--- src/rtl/alu_nibble_seq_pkg.sv ---
// Shared opcodes, sequencer state encoding and carry-seed helper for the
// nibble-serial wide ALU.
package alu_nibble_seq_pkg;

  localparam logic [1:0] OP_ADD = 2'b00;
  localparam logic [1:0] OP_SUB = 2'b01;
  localparam logic [1:0] OP_AND = 2'b10;
  localparam logic [1:0] OP_OR  = 2'b11;

  typedef enum logic [1:0] {
    ST_IDLE = 2'd0,
    ST_RUN  = 2'd1,
    ST_DONE = 2'd2
  } state_t;

  // SUB seeds a 1 so that A + ~B + 1 forms the two's complement difference.
  function automatic logic initial_carry(input logic [1:0] op, input logic cin);
    case (op)
      OP_ADD:  initial_carry = cin;
      OP_SUB:  initial_carry = 1'b1;
      default: initial_carry = 1'b0;
    endcase
  endfunction

endpackage

--- src/rtl/alu_4bit.sv ---
// Existing 4-bit ALU slice: ADD/SUB with carry chain, bitwise AND/OR.
module alu_4bit
  import alu_nibble_seq_pkg::*;
(
  input  logic [3:0] a,
  input  logic [3:0] b,
  input  logic [1:0] opcode,
  input  logic       cin,
  output logic [3:0] result,
  output logic       cout
);

  always_comb begin
    result = 4'h0;
    cout   = 1'b0;
    case (opcode)
      OP_ADD:  {cout, result} = {1'b0, a} + {1'b0, b} + {4'b0000, cin};
      OP_SUB:  {cout, result} = {1'b0, a} + {1'b0, ~b} + {4'b0000, cin};
      OP_AND:  result = a & b;
      default: result = a | b;
    endcase
  end

endmodule

--- src/rtl/alu_nibble_seq.sv ---
// Wide ADD/SUB/AND/OR built by streaming nibbles, LSB first, through one
// shared alu_4bit with the carry held in a register between nibbles.
module alu_nibble_seq
  import alu_nibble_seq_pkg::*;
#(
  parameter int NIBBLES = 4
) (
  input  logic                 clk,
  input  logic                 rst,
  input  logic                 in_valid,
  output logic                 in_ready,
  input  logic [4*NIBBLES-1:0] in_a,
  input  logic [4*NIBBLES-1:0] in_b,
  input  logic [1:0]           in_op,
  input  logic                 in_cin,
  output logic                 out_valid,
  input  logic                 out_ready,
  output logic [4*NIBBLES-1:0] out_result,
  output logic                 out_cout,
  output logic                 out_zero
);

  localparam int W    = 4 * NIBBLES;
  localparam int IDXW = $clog2(NIBBLES);
  localparam logic [IDXW-1:0] LAST_IDX = IDXW'(NIBBLES - 1);

  state_t          r_state;
  logic [IDXW-1:0] r_idx;
  logic            r_carry;
  logic [W-1:0]    r_a;
  logic [W-1:0]    r_b;
  logic [1:0]      r_op;
  logic [W-1:0]    r_result;
  logic            r_cout;
  logic            r_valid;
  logic            r_zero;

  logic [3:0]   w_a_nib;
  logic [3:0]   w_b_nib;
  logic [1:0]   w_alu_op;
  logic [3:0]   w_alu_res;
  logic         w_alu_cout;
  logic         w_carry_next;
  logic [W-1:0] w_result_next;

  // SUB runs through the ALU as an ADD of the inverted B nibble.
  assign w_a_nib  = r_a[4*r_idx +: 4];
  assign w_b_nib  = (r_op == OP_SUB) ? ~r_b[4*r_idx +: 4] : r_b[4*r_idx +: 4];
  assign w_alu_op = (r_op == OP_SUB) ? OP_ADD : r_op;

  alu_4bit u_alu (
    .a      (w_a_nib),
    .b      (w_b_nib),
    .opcode (w_alu_op),
    .cin    (r_carry),
    .result (w_alu_res),
    .cout   (w_alu_cout)
  );

  always_comb begin
    w_carry_next  = (r_op == OP_AND || r_op == OP_OR) ? 1'b0 : w_alu_cout;
    w_result_next = r_result;
    w_result_next[4*r_idx +: 4] = w_alu_res;
  end

  always_ff @(posedge clk) begin
    if (rst) begin
      r_state  <= ST_IDLE;
      r_idx    <= '0;
      r_carry  <= 1'b0;
      r_a      <= '0;
      r_b      <= '0;
      r_op     <= OP_ADD;
      r_result <= '0;
      r_cout   <= 1'b0;
      r_valid  <= 1'b0;
      r_zero   <= 1'b1;
    end else begin
      case (r_state)
        ST_IDLE: begin
          if (in_valid) begin
            r_a     <= in_a;
            r_b     <= in_b;
            r_op    <= in_op;
            r_carry <= initial_carry(in_op, in_cin);
            r_idx   <= '0;
            r_state <= ST_RUN;
          end
        end
        ST_RUN: begin
          r_result <= w_result_next;
          r_carry  <= w_carry_next;
          r_cout   <= w_carry_next;
          r_zero   <= (w_result_next == '0);
          // The index parks on the last nibble rather than wrapping.
          if (r_idx == LAST_IDX) begin
            r_valid <= 1'b1;
            r_state <= ST_DONE;
          end else begin
            r_idx <= r_idx + 1'b1;
          end
        end
        ST_DONE: begin
          if (out_ready) begin
            r_valid <= 1'b0;
            r_state <= ST_IDLE;
          end
        end
        default: r_state <= ST_IDLE;
      endcase
    end
  end

  assign in_ready   = (r_state == ST_IDLE) && !rst;
  assign out_valid  = r_valid;
  assign out_result = r_result;
  assign out_cout   = r_cout;
  assign out_zero   = r_zero;

endmodule

--- config.mk ---
export PLATFORM = asap7
export DESIGN_NAME = alu_nibble_seq
export DESIGN_NICKNAME = d
export VERILOG_FILES = /design/src/rtl/alu_nibble_seq_pkg.sv /design/src/rtl/alu_4bit.sv /design/src/rtl/alu_nibble_seq.sv
export SDC_FILE = /design/constraint.sdc
export NUM_CORES = 1
export LEC_CHECK = 0
export BUFFER_PORTS_ARGS = -buffer_cell BUFx2_ASAP7_75t_R
export CAP_MARGIN = 10
export CORE_ASPECT_RATIO = 1.75
export CORE_MARGIN = 2
export CORE_UTILIZATION = 55
export CORNER = TC
export CTS_BUF_LIST = BUFx4_ASAP7_75t_R BUFx8_ASAP7_75t_R BUFx16f_ASAP7_75t_R
export DETAILED_ROUTE_END_ITERATION = 10
export PLACE_DENSITY = 0.81
export SYNTH_ARGS = -nofsm -noshare
export SYNTH_HDL_FRONTEND = slang
export SYNTH_HIERARCHICAL = 1
export SYNTH_MINIMUM_KEEP_SIZE = 0
export SYNTH_SLANG_ARGS = --single-unit
export TNS_END_PERCENT = 10
--- constraint.sdc ---
# times in ps, capacitances in fF
create_clock -name clk -period 930 [get_ports clk]
set_clock_uncertainty 20 [all_clocks]
set_input_delay 139.5 -clock clk [delete_from_list [all_inputs] [get_ports clk]]
set_output_delay 139.5 -clock clk [all_outputs]
set_load 2 [all_outputs]
==> impl_metrics.xml, run 1 <==
<?xml version="1.0" encoding="UTF-8"?>
<metrics>
  <group name="cts">
    <metric name="clock_tree_from_tritoncts" unit="">done</metric>
    <metric name="clock_sinks" unit="">58</metric>
    <metric name="cts_made_buffers" unit="">9</metric>
    <metric name="insertion_delay" unit="ps">62</metric>
    <metric name="cts_hold_repair.buffers" unit="">0</metric>
    <metric name="root_buffer" unit="">BUFx4_ASAP7_75t_R</metric>
    <metric name="postCtsResizedCells" unit="">0</metric>
    <metric name="clock_slew_at_the_register_clock_pins_of_the_worst_setup_and_hold_paths" unit="ps">20</metric>
    <metric name="clock_tree.buffer_depth" unit="">2</metric>
    <metric name="cts_setup_buffers" unit="">0</metric>
    <metric name="htree_levels" unit="">3</metric>
  </group>
  <group name="final_layout">
    <metric name="seq_area" unit="µm²">16.9</metric>
    <metric name="multiInputGateArea" unit="µm²">25.0</metric>
    <metric name="fill_cells" unit="">482</metric>
    <metric name="finish.instance_area" unit="µm²">53.2</metric>
    <metric name="num_antenna_cells" unit="">0</metric>
    <metric name="final_net_count" unit="">475</metric>
    <metric name="layoutNonFillerInstCount" unit="">523</metric>
    <metric name="final_core_utilization" unit="%">64.8</metric>
    <metric name="area_growth" unit="%">12.9</metric>
    <metric name="fraction_of_layout_instances_using_a_drive_strength_above_1" unit="%">45.3</metric>
  </group>
  <group name="floorplan">
    <metric name="die-height" unit="µm">16.3</metric>
    <metric name="num_io_pins" unit="">59</metric>
    <metric name="floorplan.rows" unit="">44</metric>
    <metric name="coreArea" unit="µm²">82.1</metric>
    <metric name="floorplan.initialDensity" unit="%">57.5</metric>
    <metric name="die_span_in_x" unit="µm">11.0</metric>
    <metric name="die_area" unit="µm²">179</metric>
  </group>
  <group name="critical_path">
    <metric name="critical_path.cell_chain" unit="">NAND2x1, OA211x2, AO21x1, XOR2x2, INVx1, FAx1, MAJx2, MAJx2, FAx1, AND2x2, OR3x1, OA21x2, INVx1, AO32x1, AND4x1, OA21x2, AO21x2</metric>
    <metric name="top_cell_family_by_delay_on_the_critical_path" unit="">compound AO/OA/AOI/OAI gates</metric>
    <metric name="startpoint_type" unit="">flop</metric>
    <metric name="end_kind" unit="">flop</metric>
    <metric name="slowest_delay" unit="ps">145</metric>
    <metric name="criticalPathCategory" unit="">reg -&gt; reg</metric>
    <metric name="critPathBufInv" unit="">2</metric>
    <metric name="critical_path.slowest_cell" unit="">DFFHQNx1_ASAP7_75t_R</metric>
    <metric name="critPathArrivalTime" unit="ps">686</metric>
    <metric name="worstPathRequired" unit="ps">960</metric>
    <metric name="critPathMaxFanout" unit="">27</metric>
  </group>
  <group name="global_route">
    <metric name="grt_pass1_wl" unit="µm">1530</metric>
    <metric name="via_count_of_the_first_global_routing_pass" unit="">3291</metric>
    <metric name="grt_usage" unit="%">6.64</metric>
    <metric name="globalRouteOverflowTotal" unit="">0</metric>
    <metric name="grt_max_degree" unit="">54</metric>
  </group>
  <group name="place">
    <metric name="dp_worst_setup_slack" unit="ps">281</metric>
    <metric name="placed_area" unit="µm²">51.8</metric>
    <metric name="post-dp-hpwl" unit="µm">756</metric>
    <metric name="gp_congestion" unit="">0.590</metric>
    <metric name="number_of_cells_in_the_design_after_placement" unit="">507</metric>
    <metric name="port_buffers" unit="">58</metric>
  </group>
  <group name="synthesis">
    <metric name="syn_nets" unit="">428</metric>
    <metric name="postSynthCellCount" unit="">383</metric>
    <metric name="synth-seq-cells" unit="">58</metric>
    <metric name="synth.distinct_cells" unit="">31</metric>
    <metric name="syn_area" unit="µm²">47.2</metric>
    <metric name="post_synth_fa_ha_maj_area_fraction" unit="%">4.60</metric>
    <metric name="syn_area_per_cell" unit="µm²">0.123</metric>
    <metric name="synth_comb_area_leader" unit="">compound AO/OA/AOI/OAI gates</metric>
    <metric name="synth-seq-area-share" unit="%">35.8</metric>
    <metric name="synth-warning-count" unit="">33</metric>
    <metric name="synth-xor-area-share" unit="%">2.04</metric>
    <metric name="synth-compound-area-share" unit="%">26.1</metric>
    <metric name="synthSimpleGateAreaFrac" unit="%">20.3</metric>
  </group>
  <group name="sta">
    <metric name="final_min_period_over_clock_period" unit="%">70.5</metric>
    <metric name="max_freq" unit="GHz">1.53</metric>
    <metric name="max_slew_margin" unit="%">30.0</metric>
    <metric name="setup_ws" unit="ps">274</metric>
    <metric name="max_slew.worst_pin.slew" unit="ps">224</metric>
    <metric name="finalHoldViolations" unit="">0</metric>
    <metric name="finalSetupViolations" unit="">0</metric>
    <metric name="setup-tns-final" unit="ps">0</metric>
    <metric name="holdWs" unit="ps">39.2</metric>
    <metric name="final-max-slew-violation-count" unit="">0</metric>
    <metric name="rsz0062_at_grt" unit="">false</metric>
    <metric name="final.min_clock_period" unit="ps">656</metric>
  </group>
  <group name="outcome">
    <metric name="status" unit="">finished clean</metric>
  </group>
  <group name="drt">
    <metric name="vias" unit="">3350</metric>
    <metric name="drt-wirelength-per-cell" unit="µm">1.83</metric>
    <metric name="first_pass_iters" unit="">4</metric>
    <metric name="drt-total-wl" unit="µm">957</metric>
    <metric name="drcViolationCount" unit="">0</metric>
    <metric name="route.detailed.vias_per_inst" unit="">6.41</metric>
    <metric name="ant_nets" unit="">0</metric>
    <metric name="dr.first_iter.drc_count" unit="">95</metric>
  </group>
  <group name="power">
    <metric name="power.density" unit="mW/mm²">3690</metric>
    <metric name="vdd_drop_max" unit="mV">1.04</metric>
    <metric name="leakage_power_total" unit="nW">45.9</metric>
    <metric name="design_power_total" unit="µW">196</metric>
  </group>
  <group name="run">
    <metric name="drv_cap" unit="">0</metric>
  </group>
  <group name="min_path">
    <metric name="worst_hold_path_type" unit="">reg -&gt; reg</metric>
  </group>
</metrics>
## cell usage after synthesis (all sizes together)
library cell | number | area share [%]
AO221 | 1 | 0.31
AO32 | 2 | 0.49
MAJ | 7 | 2.0
OA21 | 7 | 1.5
OR3 | 8 | 1.5
NAND2 | 41 | 7.6
OA22 | 1 | 0.31
AND2 | 6 | 1.1
OAI21 | 1 | 0.25
FA | 6 | 2.6
OA33 | 1 | 0.31
INV | 61 | 5.9
AOI211 | 2 | 0.74
NOR2 | 17 | 3.3
AO21 | 30 | 5.6
AND4 | 5 | 1.1
DFFHQN | 58 | 36
BUF | 25 | 5.2
OA211 | 65 | 16
AND3 | 12 | 2.2
XOR2 | 6 | 2.0
AOI21 | 2 | 0.49
OR2 | 19 | 3.5
## registers in the layout, indices dropped and copies added (netlist names)
signal	cells
out_result	16
r_a	16
r_b	16
r_idx	2
r_op	2
r_state	2
out_cout	1
out_valid	1
out_zero	1
r_carry	1
## cell usage in the layout, fill, tap and decap left out, types with 4 or more instances in the layout
cell type,n
OA211x2_ASAP7_75t_R,65
AND3x1_ASAP7_75t_R,12
INVx1_ASAP7_75t_R,56
INVx3_ASAP7_75t_R,4
AND4x1_ASAP7_75t_R,5
BUFx2_ASAP7_75t_R,58
OA21x2_ASAP7_75t_R,7
NOR2x1_ASAP7_75t_R,16
FAx1_ASAP7_75t_R,6
MAJx2_ASAP7_75t_R,5
XOR2x2_ASAP7_75t_R,6
AO21x1_ASAP7_75t_R,28
DFFHQNx1_ASAP7_75t_R,58
OR2x2_ASAP7_75t_R,19
OR3x1_ASAP7_75t_R,8
NAND2x1_ASAP7_75t_R,41
AND2x2_ASAP7_75t_R,6
BUFx4_ASAP7_75t_R,9
INVx2_ASAP7_75t_R,7
## area by class of cell
type / count / share of cell area [%]
multi-input cells: 239 / 47.0
well taps: 88 / 4.82
inverters: 61 / 5.20
clock inverters: 6 / 0.712
flip-flops and latches: 58 / 31.8
clock buffers: 10 / 2.05
repair buffers: 61 / 8.43
## layer usage
layer	routed length (µm)	global-route usage (%)	vias to the layer above	part of all wire, %
M1	-	-	1373	-
M2	309	11.3	1749	32
M3	529	15.2	183	55
M4	74	2.58	45	7.7
M5	44	2.94	0	4.6
M6	0	0	0	0
M7	0	0	-	0
## cell families after synthesis
group,count (synthesis)
flops,58
simple gates,108
compound gates,112
fa+ha+maj,13
buf+inv,86
xor+xnor,6
## power breakdown
part	internal (mW)	switching (mW)	leakage [nW]
sequential	0.0807	0.00455	13.0
combinational	0.0306	0.0302	31.3
clock	0.0228	0.0274	1.67
## worst register-to-register path: cells and delay by family, from the launching register on
kind / cells / stage delay (ps)
AOI/OAI and AO/OA: 6 / 160
DFF: 1 / 145
adders and majority gates: 4 / 131
and+or+nand+nor: 4 / 110
xor gates and xnor gates: 1 / 42
buffers and inverters: 2 / 35
## path summary, 6_finish.rpt
kind	from	endpoint	slack, ps	depth (start not counted)
max	r_idx[1]$_SDFFE_PP0P_	out_zero$_SDFFE_PP1P_	274	17
min	out_valid$_SDFFE_PP0P_	out_valid$_SDFFE_PP0P_	39	1
max reg2reg	r_idx[1]$_SDFFE_PP0P_	out_zero$_SDFFE_PP1P_	274	17
min reg2reg	out_valid$_SDFFE_PP0P_	out_valid$_SDFFE_PP0P_	39	1
No activity file was read; power rests on OpenSTA's default activity.
==> inputs of run 2 (changes only) <==
--- a/config.mk
+++ b/config.mk
@@ -5,15 +5,16 @@
 export SDC_FILE = /design/constraint.sdc
 export NUM_CORES = 1
 export LEC_CHECK = 0
+export ABC_AREA = 1
 export BUFFER_PORTS_ARGS = -buffer_cell BUFx2_ASAP7_75t_R
 export CAP_MARGIN = 10
 export CORE_ASPECT_RATIO = 1.75
 export CORE_MARGIN = 2
-export CORE_UTILIZATION = 55
+export CORE_UTILIZATION = 52
 export CORNER = TC
 export CTS_BUF_LIST = BUFx4_ASAP7_75t_R BUFx8_ASAP7_75t_R BUFx16f_ASAP7_75t_R
 export DETAILED_ROUTE_END_ITERATION = 10
-export PLACE_DENSITY = 0.81
+export PLACE_DENSITY = 0.8
 export SYNTH_ARGS = -nofsm -noshare
 export SYNTH_HDL_FRONTEND = slang
 export SYNTH_HIERARCHICAL = 1
==> constraint.sdc (replaced) <==
# times in ps, capacitances in fF
create_clock -name clk -period 560 [get_ports clk]
set_clock_uncertainty 20 [all_clocks]
set_input_delay 84 -clock clk [delete_from_list [all_inputs] [get_ports clk]]
set_output_delay 84 -clock clk [all_outputs]
set_load 2 [all_outputs]
==> run 2 against run 1 <==
Compared with the run above:
- wire length up 2.5%
- hold slack worse by 16 ps
- sequential power up 67%
- core utilization down 2.2 points
- final area up 8.9%
- register-to-register slack worse by 250 ps
- critical path depth up 3
- clock power up 100%
- maximum frequency up 21%
- final cell count up 8.8%
- combinational power up 110%
- non-clock buffer count up 13
- critical path type unchanged
- largest power group unchanged
- highest routed layer unchanged
==> impl_metrics.xml, run 2 <==
<?xml version="1.0" encoding="UTF-8"?>
<metrics>
  <group name="outcome">
    <metric name="status" unit="">finished clean</metric>
  </group>
  <group name="drt">
    <metric name="vias" unit="">3528</metric>
    <metric name="drcViolationCount" unit="">0</metric>
    <metric name="drt-total-wl" unit="µm">981</metric>
    <metric name="drt-wirelength-per-cell" unit="µm">1.72</metric>
    <metric name="wl_m2" unit="µm">337</metric>
    <metric name="highest-signal-layer" unit="">M5</metric>
    <metric name="wl_m4" unit="µm">74</metric>
    <metric name="first_pass_iters" unit="">3</metric>
    <metric name="ant_nets" unit="">0</metric>
    <metric name="dr.first_iter.drc_count" unit="">67</metric>
    <metric name="m3RoutedLength" unit="µm">520</metric>
    <metric name="route.detailed.vias_per_inst" unit="">6.20</metric>
  </group>
  <group name="cts">
    <metric name="clock_tree_from_tritoncts" unit="">done</metric>
    <metric name="clock_sinks" unit="">58</metric>
    <metric name="htree_levels" unit="">3</metric>
    <metric name="root_buffer" unit="">BUFx4_ASAP7_75t_R</metric>
    <metric name="cts_hold_repair.buffers" unit="">0</metric>
    <metric name="clock_slew_at_the_register_clock_pins_of_the_worst_setup_and_hold_paths" unit="ps">21</metric>
    <metric name="cts_made_buffers" unit="">9</metric>
    <metric name="clock_tree.buffer_depth" unit="">2</metric>
    <metric name="insertion_delay" unit="ps">62</metric>
  </group>
  <group name="final_layout">
    <metric name="layout.cells.most_common_list" unit="">OA21x2_ASAP7_75t_R, INVx1_ASAP7_75t_R, BUFx2_ASAP7_75t_R, DFFHQNx1_ASAP7_75t_R, NAND2x1_ASAP7_75t_R</metric>
    <metric name="final_common_cell" unit="">OA21x2_ASAP7_75t_R</metric>
    <metric name="final_core_utilization" unit="%">62.7</metric>
    <metric name="area_growth" unit="%">16.5</metric>
    <metric name="fraction_of_layout_instances_using_a_drive_strength_above_1" unit="%">44.2</metric>
    <metric name="final_net_count" unit="">515</metric>
    <metric name="num_antenna_cells" unit="">0</metric>
    <metric name="fill_cells" unit="">515</metric>
  </group>
  <group name="floorplan">
    <metric name="floorplan.initialDensity" unit="%">53.8</metric>
    <metric name="coreArea" unit="µm²">92.5</metric>
    <metric name="die_area" unit="µm²">193</metric>
    <metric name="floorplan.rows" unit="">47</metric>
    <metric name="die_span_in_x" unit="µm">11.4</metric>
    <metric name="die-height" unit="µm">16.9</metric>
    <metric name="num_io_pins" unit="">59</metric>
  </group>
  <group name="sta">
    <metric name="final.min_clock_period" unit="ps">540</metric>
    <metric name="max_slew.worst_pin.slew" unit="ps">193</metric>
    <metric name="rsz0062_at_grt" unit="">false</metric>
    <metric name="final-max-slew-violation-count" unit="">0</metric>
    <metric name="final_min_period_over_clock_period" unit="%">96.4</metric>
    <metric name="setup_ws" unit="ps">20.3</metric>
    <metric name="finalSetupViolations" unit="">0</metric>
    <metric name="holdWs" unit="ps">23.1</metric>
    <metric name="setup-tns-final" unit="ps">0</metric>
    <metric name="max_freq" unit="GHz">1.85</metric>
    <metric name="max_slew_margin" unit="%">39.6</metric>
    <metric name="finalHoldViolations" unit="">0</metric>
  </group>
  <group name="synthesis">
    <metric name="post-synth-top-area-cell" unit="">DFFHQNx1_ASAP7_75t_R</metric>
    <metric name="syn_area" unit="µm²">49.8</metric>
    <metric name="syn_nets" unit="">455</metric>
    <metric name="postSynth.topFlopCell" unit="">DFFHQNx1_ASAP7_75t_R</metric>
    <metric name="synth-seq-area-share" unit="%">34.0</metric>
    <metric name="syn_area_per_cell" unit="µm²">0.121</metric>
    <metric name="yosys.area.top_type_share" unit="%">34.0</metric>
    <metric name="ys_top_cells_by_area" unit="">DFFHQNx1_ASAP7_75t_R, OA21x2_ASAP7_75t_R, INVx1_ASAP7_75t_R</metric>
    <metric name="synth-warning-count" unit="">33</metric>
    <metric name="postSynthCellCount" unit="">410</metric>
    <metric name="most_frequent_cells_after_synthesis" unit="">OA21x2_ASAP7_75t_R, INVx1_ASAP7_75t_R, DFFHQNx1_ASAP7_75t_R</metric>
    <metric name="synthArstFlopShare" unit="%">0</metric>
    <metric name="synth.distinct_cells" unit="">32</metric>
    <metric name="yosysMostFrequentCell" unit="">OA21x2_ASAP7_75t_R</metric>
    <metric name="synth-seq-cells" unit="">58</metric>
  </group>
  <group name="power">
    <metric name="swShare" unit="%">33.4</metric>
    <metric name="comb_power_share" unit="%">34.5</metric>
    <metric name="sequentialPowerShare" unit="%">38.1</metric>
    <metric name="design_power_total" unit="µW">371</metric>
    <metric name="vdd_drop_max" unit="mV">1.64</metric>
    <metric name="p_int" unit="µW">247</metric>
    <metric name="clock_power_share" unit="%">27.4</metric>
    <metric name="leakage_power_total" unit="nW">49.8</metric>
    <metric name="power.density" unit="mW/mm²">6400</metric>
    <metric name="netSwitchingPower" unit="µW">124</metric>
  </group>
  <group name="global_route">
    <metric name="globalRouteOverflowTotal" unit="">0</metric>
    <metric name="grt_usage" unit="%">6.43</metric>
    <metric name="via_count_of_the_first_global_routing_pass" unit="">3387</metric>
    <metric name="grt_pass1_wl" unit="µm">1580</metric>
    <metric name="grt_max_degree" unit="">36</metric>
  </group>
  <group name="critical_path">
    <metric name="worstPathRequired" unit="ps">598</metric>
    <metric name="critical_path.cell_chain" unit="">INVx4, NAND2x2, INVx4, AO22x1, AO21x1, XOR2x2, INVx1, FAx1, MAJx2, MAJx2, FAx1, AND3x1, NOR2x1, NAND2x2, INVx2, NAND2x1, OA21x2, NOR2x1, NAND3x1, OAI21x1</metric>
    <metric name="end_kind" unit="">flop</metric>
    <metric name="critical_path.slowest_cell" unit="">DFFHQNx2_ASAP7_75t_R</metric>
    <metric name="criticalPathCategory" unit="">reg -&gt; reg</metric>
    <metric name="slowest_delay" unit="ps">69</metric>
    <metric name="startpoint_type" unit="">flop</metric>
    <metric name="critPathArrivalTime" unit="ps">578</metric>
    <metric name="critPathMaxFanout" unit="">8</metric>
  </group>
  <group name="place">
    <metric name="port_buffers" unit="">58</metric>
    <metric name="post-dp-hpwl" unit="µm">785</metric>
    <metric name="dp_worst_setup_slack" unit="ps">-3.41</metric>
    <metric name="gp_congestion" unit="">0.536</metric>
  </group>
  <group name="min_path">
    <metric name="worst_hold_path_type" unit="">in -&gt; reg</metric>
  </group>
  <group name="run">
    <metric name="drv_cap" unit="">0</metric>
  </group>
</metrics>
[run 2: cell count changes after synthesis, sizes merged, moves of 10 or more]
cell	change
AOI21	+19
INV	+22
OA211	-59
OR2	-19
NAND2	-14
OA21	+78
AO21	-15
AO22	+10
OAI21	+18
[run 2: power groups by stage]
stage / sequential [mW] / clock [mW] / combinational, mW
4_1_cts: 0.142 / 0.102 / 0.126
6_report: 0.142 / 0.102 / 0.128
2_1_floorplan: 0.145 / 0 / 0.111
3_3_place_gp: 0.146 / 0 / 0.124
3_5_place_dp: 0.146 / 0 / 0.125
5_1_grt: 0.142 / 0.107 / 0.134
[run 2: through the flow]
step,instance area (µm²),instances
after global routing,58.0,569
after floorplan,49.8,410
after global placement,55.6,549
after CTS,57.6,566
final,58.0,569
after detailed placement,55.6,549
[run 2: final cells by class]
cell class	count	area, µm²	area share [%]
Multi-Input combinational cell	244	27.0	46.5
Sequential cell	58	16.9	29.2
Tap cell	94	2.74	4.73
Clock buffer	12	1.59	2.74
Inverter	83	3.82	6.59
Timing Repair Buffer	74	5.69	9.81
Clock inverter	4	0.248	0.427
[run 2: critical path, delay by kind of cell, from the launching register on]
kind | cells | cell delay, ps
AO/OA/AOI/OAI | 4 | 88
XOR/XNOR | 1 | 39
adder cells (fa/ha/maj) | 4 | 128
buffers and inverters | 4 | 56
flip-flops | 1 | 69
AND/OR/NAND/NOR | 7 | 132
[run 2: path summary, 6_finish.rpt]
kind | start | endpoint | slack [ps] | depth (start not counted)
setup reg to reg | r_idx[1]$_SDFFE_PP0P_ | out_zero$_SDFFE_PP1P_ | 20 | 20
hold / removal | in_b[13] | r_b[13]$_SDFFE_PP0P_ | 23 | 2
setup / recovery | r_idx[1]$_SDFFE_PP0P_ | out_zero$_SDFFE_PP1P_ | 20 | 20
hold reg to reg | out_result[14]$_SDFFE_PP0P_ | out_result[14]$_SDFFE_PP0P_ | 39 | 1
[run 2: timing repair]
action	in CTS	in global routing
pin swaps	0	4
gates resized for setup	2	5
setup buffers	1	3
setup endpoints to repair	1	2
endpoints found under the hold margin	0	0
cloned	0	0
[run 2: logic make-up (layout without fill, tap and decap cells)]
| logic type | count (synthesis) | after routing | share of synthesized area, % |
|---|---|---|---|
| adder cells (fa/ha/maj) | 10 | 10 | 3.51 |
| XOR/XNOR | 6 | 6 | 1.96 |
| buffers and inverters | 108 | 173 | 12.0 |
| AO/OA/AOI/OAI | 163 | 163 | 35.6 |
| AND/OR/NAND/NOR | 65 | 65 | 12.9 |
| flip-flops | 58 | 58 | 34.0 |
[run 2: layer usage]
| metal | global-route usage (%) | vias up |
|---|---|---|
| M1 | - | 1443 |
| M4 | 3.11 | 42 |
| M2 | 11.4 | 1895 |
| M5 | 2.63 | 0 |
| M6 | 0 | 0 |
| M7 | 0 | - |
| M3 | 13.9 | 148 |
==> inputs of run 3 (changes only) <==
--- a/config.mk
+++ b/config.mk
@@ -9,7 +9,7 @@
 export BUFFER_PORTS_ARGS = -buffer_cell BUFx2_ASAP7_75t_R
 export CAP_MARGIN = 10
 export CORE_ASPECT_RATIO = 1.75
-export CORE_MARGIN = 2
+export CORE_MARGIN = 1
 export CORE_UTILIZATION = 52
 export CORNER = TC
 export CTS_BUF_LIST = BUFx4_ASAP7_75t_R BUFx8_ASAP7_75t_R BUFx16f_ASAP7_75t_R
==> run 3 against run 2 <==
Compared with the run above:
- power down 2.2%
- combinational power barely moved
- critical path depth did not move
- maximum frequency rose by 0.10%
- first-iteration DRC count down 82%
- final area down 0.70%
- critical path type unchanged
- largest power group unchanged
==> impl_metrics.xml, run 3 (synthesized netlist as in run 2, its figures left out) <==
<?xml version="1.0" encoding="UTF-8"?>
<metrics>
  <group name="power">
    <metric name="vdd_drop_max" unit="mV">1.62</metric>
    <metric name="power.density" unit="mW/mm²">6310</metric>
    <metric name="leakage_power_total" unit="nW">49.0</metric>
    <metric name="design_power_total" unit="µW">363</metric>
  </group>
  <group name="floorplan">
    <metric name="die-height" unit="µm">14.9</metric>
    <metric name="die_area" unit="µm²">140</metric>
    <metric name="floorplan.initialDensity" unit="%">53.4</metric>
    <metric name="coreArea" unit="µm²">93.2</metric>
    <metric name="num_io_pins" unit="">59</metric>
    <metric name="floorplan.rows" unit="">47</metric>
    <metric name="die_span_in_x" unit="µm">9.40</metric>
  </group>
  <group name="final_layout">
    <metric name="layout.cells.most_common_list" unit="">OA21x2_ASAP7_75t_R, INVx1_ASAP7_75t_R, BUFx2_ASAP7_75t_R, DFFHQNx1_ASAP7_75t_R, NAND2x1_ASAP7_75t_R</metric>
    <metric name="fraction_of_layout_instances_using_a_drive_strength_above_1" unit="%">43.3</metric>
    <metric name="num_antenna_cells" unit="">0</metric>
    <metric name="final_net_count" unit="">513</metric>
    <metric name="final_common_cell" unit="">OA21x2_ASAP7_75t_R</metric>
    <metric name="area_growth" unit="%">15.7</metric>
  </group>
  <group name="drt">
    <metric name="first_pass_iters" unit="">4</metric>
    <metric name="route.detailed.vias_per_inst" unit="">6.16</metric>
    <metric name="drcViolationCount" unit="">0</metric>
    <metric name="ant_nets" unit="">0</metric>
    <metric name="vias" unit="">3492</metric>
    <metric name="dr.first_iter.drc_count" unit="">12</metric>
    <metric name="drt-total-wl" unit="µm">917</metric>
    <metric name="drt-wirelength-per-cell" unit="µm">1.62</metric>
  </group>
  <group name="critical_path">
    <metric name="critical_path.cell_chain" unit="">BUFx3, NAND2x2, INVx4, AO22x1, AO21x1, XOR2x2, INVx1, FAx1, MAJx2, MAJx2, FAx1, AND3x1, NOR2x1, NAND2x2, INVx2, NAND2x1, OA21x2, NOR2x1, NAND3x1, OAI21x1</metric>
    <metric name="worstPathRequired" unit="ps">597</metric>
    <metric name="slowest_delay" unit="ps">50</metric>
    <metric name="startpoint_type" unit="">flop</metric>
    <metric name="r2r_end" unit="">out_zero$_SDFFE_PP1P_</metric>
    <metric name="end_kind" unit="">flop</metric>
    <metric name="critPathMaxFanout" unit="">8</metric>
    <metric name="criticalPathCategory" unit="">reg -&gt; reg</metric>
    <metric name="worst-r2r-setup-slack" unit="ps">21</metric>
    <metric name="critPathArrivalTime" unit="ps">576</metric>
    <metric name="critical_path.slowest_cell" unit="">DFFHQNx1_ASAP7_75t_R</metric>
    <metric name="depth_of_the_worst_register_to_register_path" unit="">20</metric>
    <metric name="rr_startpoint" unit="">r_idx[0]$_SDFFE_PP0P_</metric>
  </group>
  <group name="sta">
    <metric name="max_freq" unit="GHz">1.85</metric>
    <metric name="holdWs" unit="ps">25.4</metric>
    <metric name="final-max-slew-violation-count" unit="">0</metric>
    <metric name="final_min_period_over_clock_period" unit="%">96.3</metric>
    <metric name="max_slew_margin" unit="%">38.6</metric>
    <metric name="rsz0062_at_grt" unit="">false</metric>
    <metric name="setup-tns-final" unit="ps">0</metric>
    <metric name="max_slew.worst_pin.slew" unit="ps">196</metric>
    <metric name="finalHoldViolations" unit="">0</metric>
    <metric name="final.min_clock_period" unit="ps">539</metric>
    <metric name="finalSetupViolations" unit="">0</metric>
  </group>
  <group name="global_route">
    <metric name="globalRouteOverflowTotal" unit="">0</metric>
    <metric name="gr-usage-m2" unit="%">14.8</metric>
    <metric name="grt_most_used_layer" unit="">M3</metric>
    <metric name="use_m4" unit="%">2.73</metric>
    <metric name="grt_usage" unit="%">8.55</metric>
    <metric name="grt_max_degree" unit="">48</metric>
    <metric name="groute.layer.m3.usage" unit="%">19.6</metric>
    <metric name="via_count_of_the_first_global_routing_pass" unit="">3582</metric>
    <metric name="grt_pass1_wl" unit="µm">1550</metric>
  </group>
  <group name="min_path">
    <metric name="hp-start" unit="">in_b[7]</metric>
    <metric name="whs_path_depth" unit="">2</metric>
    <metric name="timing.hold.worst_endpoint" unit="">r_b[7]$_SDFFE_PP0P_</metric>
    <metric name="worst_hold_path_type" unit="">in -&gt; reg</metric>
  </group>
  <group name="place">
    <metric name="gp_congestion" unit="">0.533</metric>
    <metric name="port_buffers" unit="">58</metric>
    <metric name="post-dp-hpwl" unit="µm">733</metric>
  </group>
  <group name="cts">
    <metric name="clock_sinks" unit="">58</metric>
    <metric name="clock_slew_at_the_register_clock_pins_of_the_worst_setup_and_hold_paths" unit="ps">20</metric>
    <metric name="clock_tree.buffer_depth" unit="">2</metric>
    <metric name="root_buffer" unit="">BUFx4_ASAP7_75t_R</metric>
    <metric name="htree_levels" unit="">3</metric>
    <metric name="cts_hold_repair.buffers" unit="">0</metric>
    <metric name="clock_tree_from_tritoncts" unit="">done</metric>
    <metric name="insertion_delay" unit="ps">62</metric>
    <metric name="cts_made_buffers" unit="">9</metric>
  </group>
  <group name="outcome">
    <metric name="status" unit="">finished clean</metric>
  </group>
  <group name="run">
    <metric name="drv_cap" unit="">0</metric>
  </group>
</metrics>
## run 3: where the power goes
part / switching (mW) / internal [mW] / total, mW
clock: 0.0432 / 0.0510 / 0.0942
sequential: 0.00533 / 0.136 / 0.141
combinational: 0.0714 / 0.0563 / 0.128
## run 3: layout make-up
class | count | area (µm²)
fillers | 528 | 35.6
multi-input cells | 244 | 26.9
flip-flops and latches | 58 | 16.9
repair buffers | 72 | 5.45
inverters | 83 | 3.81
well taps | 94 | 2.74
clock buffers | 14 | 1.57
clock inverters | 2 | 0.131
## run 3: timing repair
action                     CTS  global route
gates resized for setup      0             2
pin swaps                    0             2
setup endpoints to repair    1             2
setup buffers                1             0
## run 3: metrics by stage
step	std cells	area, µm²	setup slack, ps	util, %
2_1_floorplan	410	49.8	5.46	-
3_3_place_gp	550	55.7	15.3	59.8
3_5_place_dp	550	55.7	3.94	59.8
4_1_cts	567	57.5	6.01	61.7
5_1_grt	567	57.6	2.05	61.8
6_report	567	57.6	20.9	61.8
## run 3: how the worst max path moves through the flow
| stage | startpoint | end | slack, ps | cells past startpoint |
|---|---|---|---|---|
| floorplan | r_idx[1]$_SDFFE_PP0P_ | out_zero$_SDFFE_PP1P_ | 5 | 20 |
| global placement | r_idx[1]$_SDFFE_PP0P_ | out_zero$_SDFFE_PP1P_ | 15 | 20 |
| detailed placement | r_idx[1]$_SDFFE_PP0P_ | out_zero$_SDFFE_PP1P_ | 4 | 20 |
| CTS | r_idx[0]$_SDFFE_PP0P_ | out_zero$_SDFFE_PP1P_ | 6 | 20 |
| global route | r_idx[0]$_SDFFE_PP0P_ | out_zero$_SDFFE_PP1P_ | 2 | 20 |
| finish | r_idx[0]$_SDFFE_PP0P_ | out_zero$_SDFFE_PP1P_ | 21 | 20 |
## run 3: critical path, delay by kind of cell (launching register included)
kind	cells	cell delay [ps]
AO/OA/AOI/OAI	4	88
buffers and inverters	4	76
XOR/XNOR	1	40
flip-flops	1	50
AND/OR/NAND/NOR	7	135
adder cells (fa/ha/maj)	4	123
## run 3: per-layer routing
metal	up-vias	wire [µm]
M1	1437	-
M2	1867	294
M3	146	518
M4	42	58
M5	0	45
M6	0	0
M7	-	0
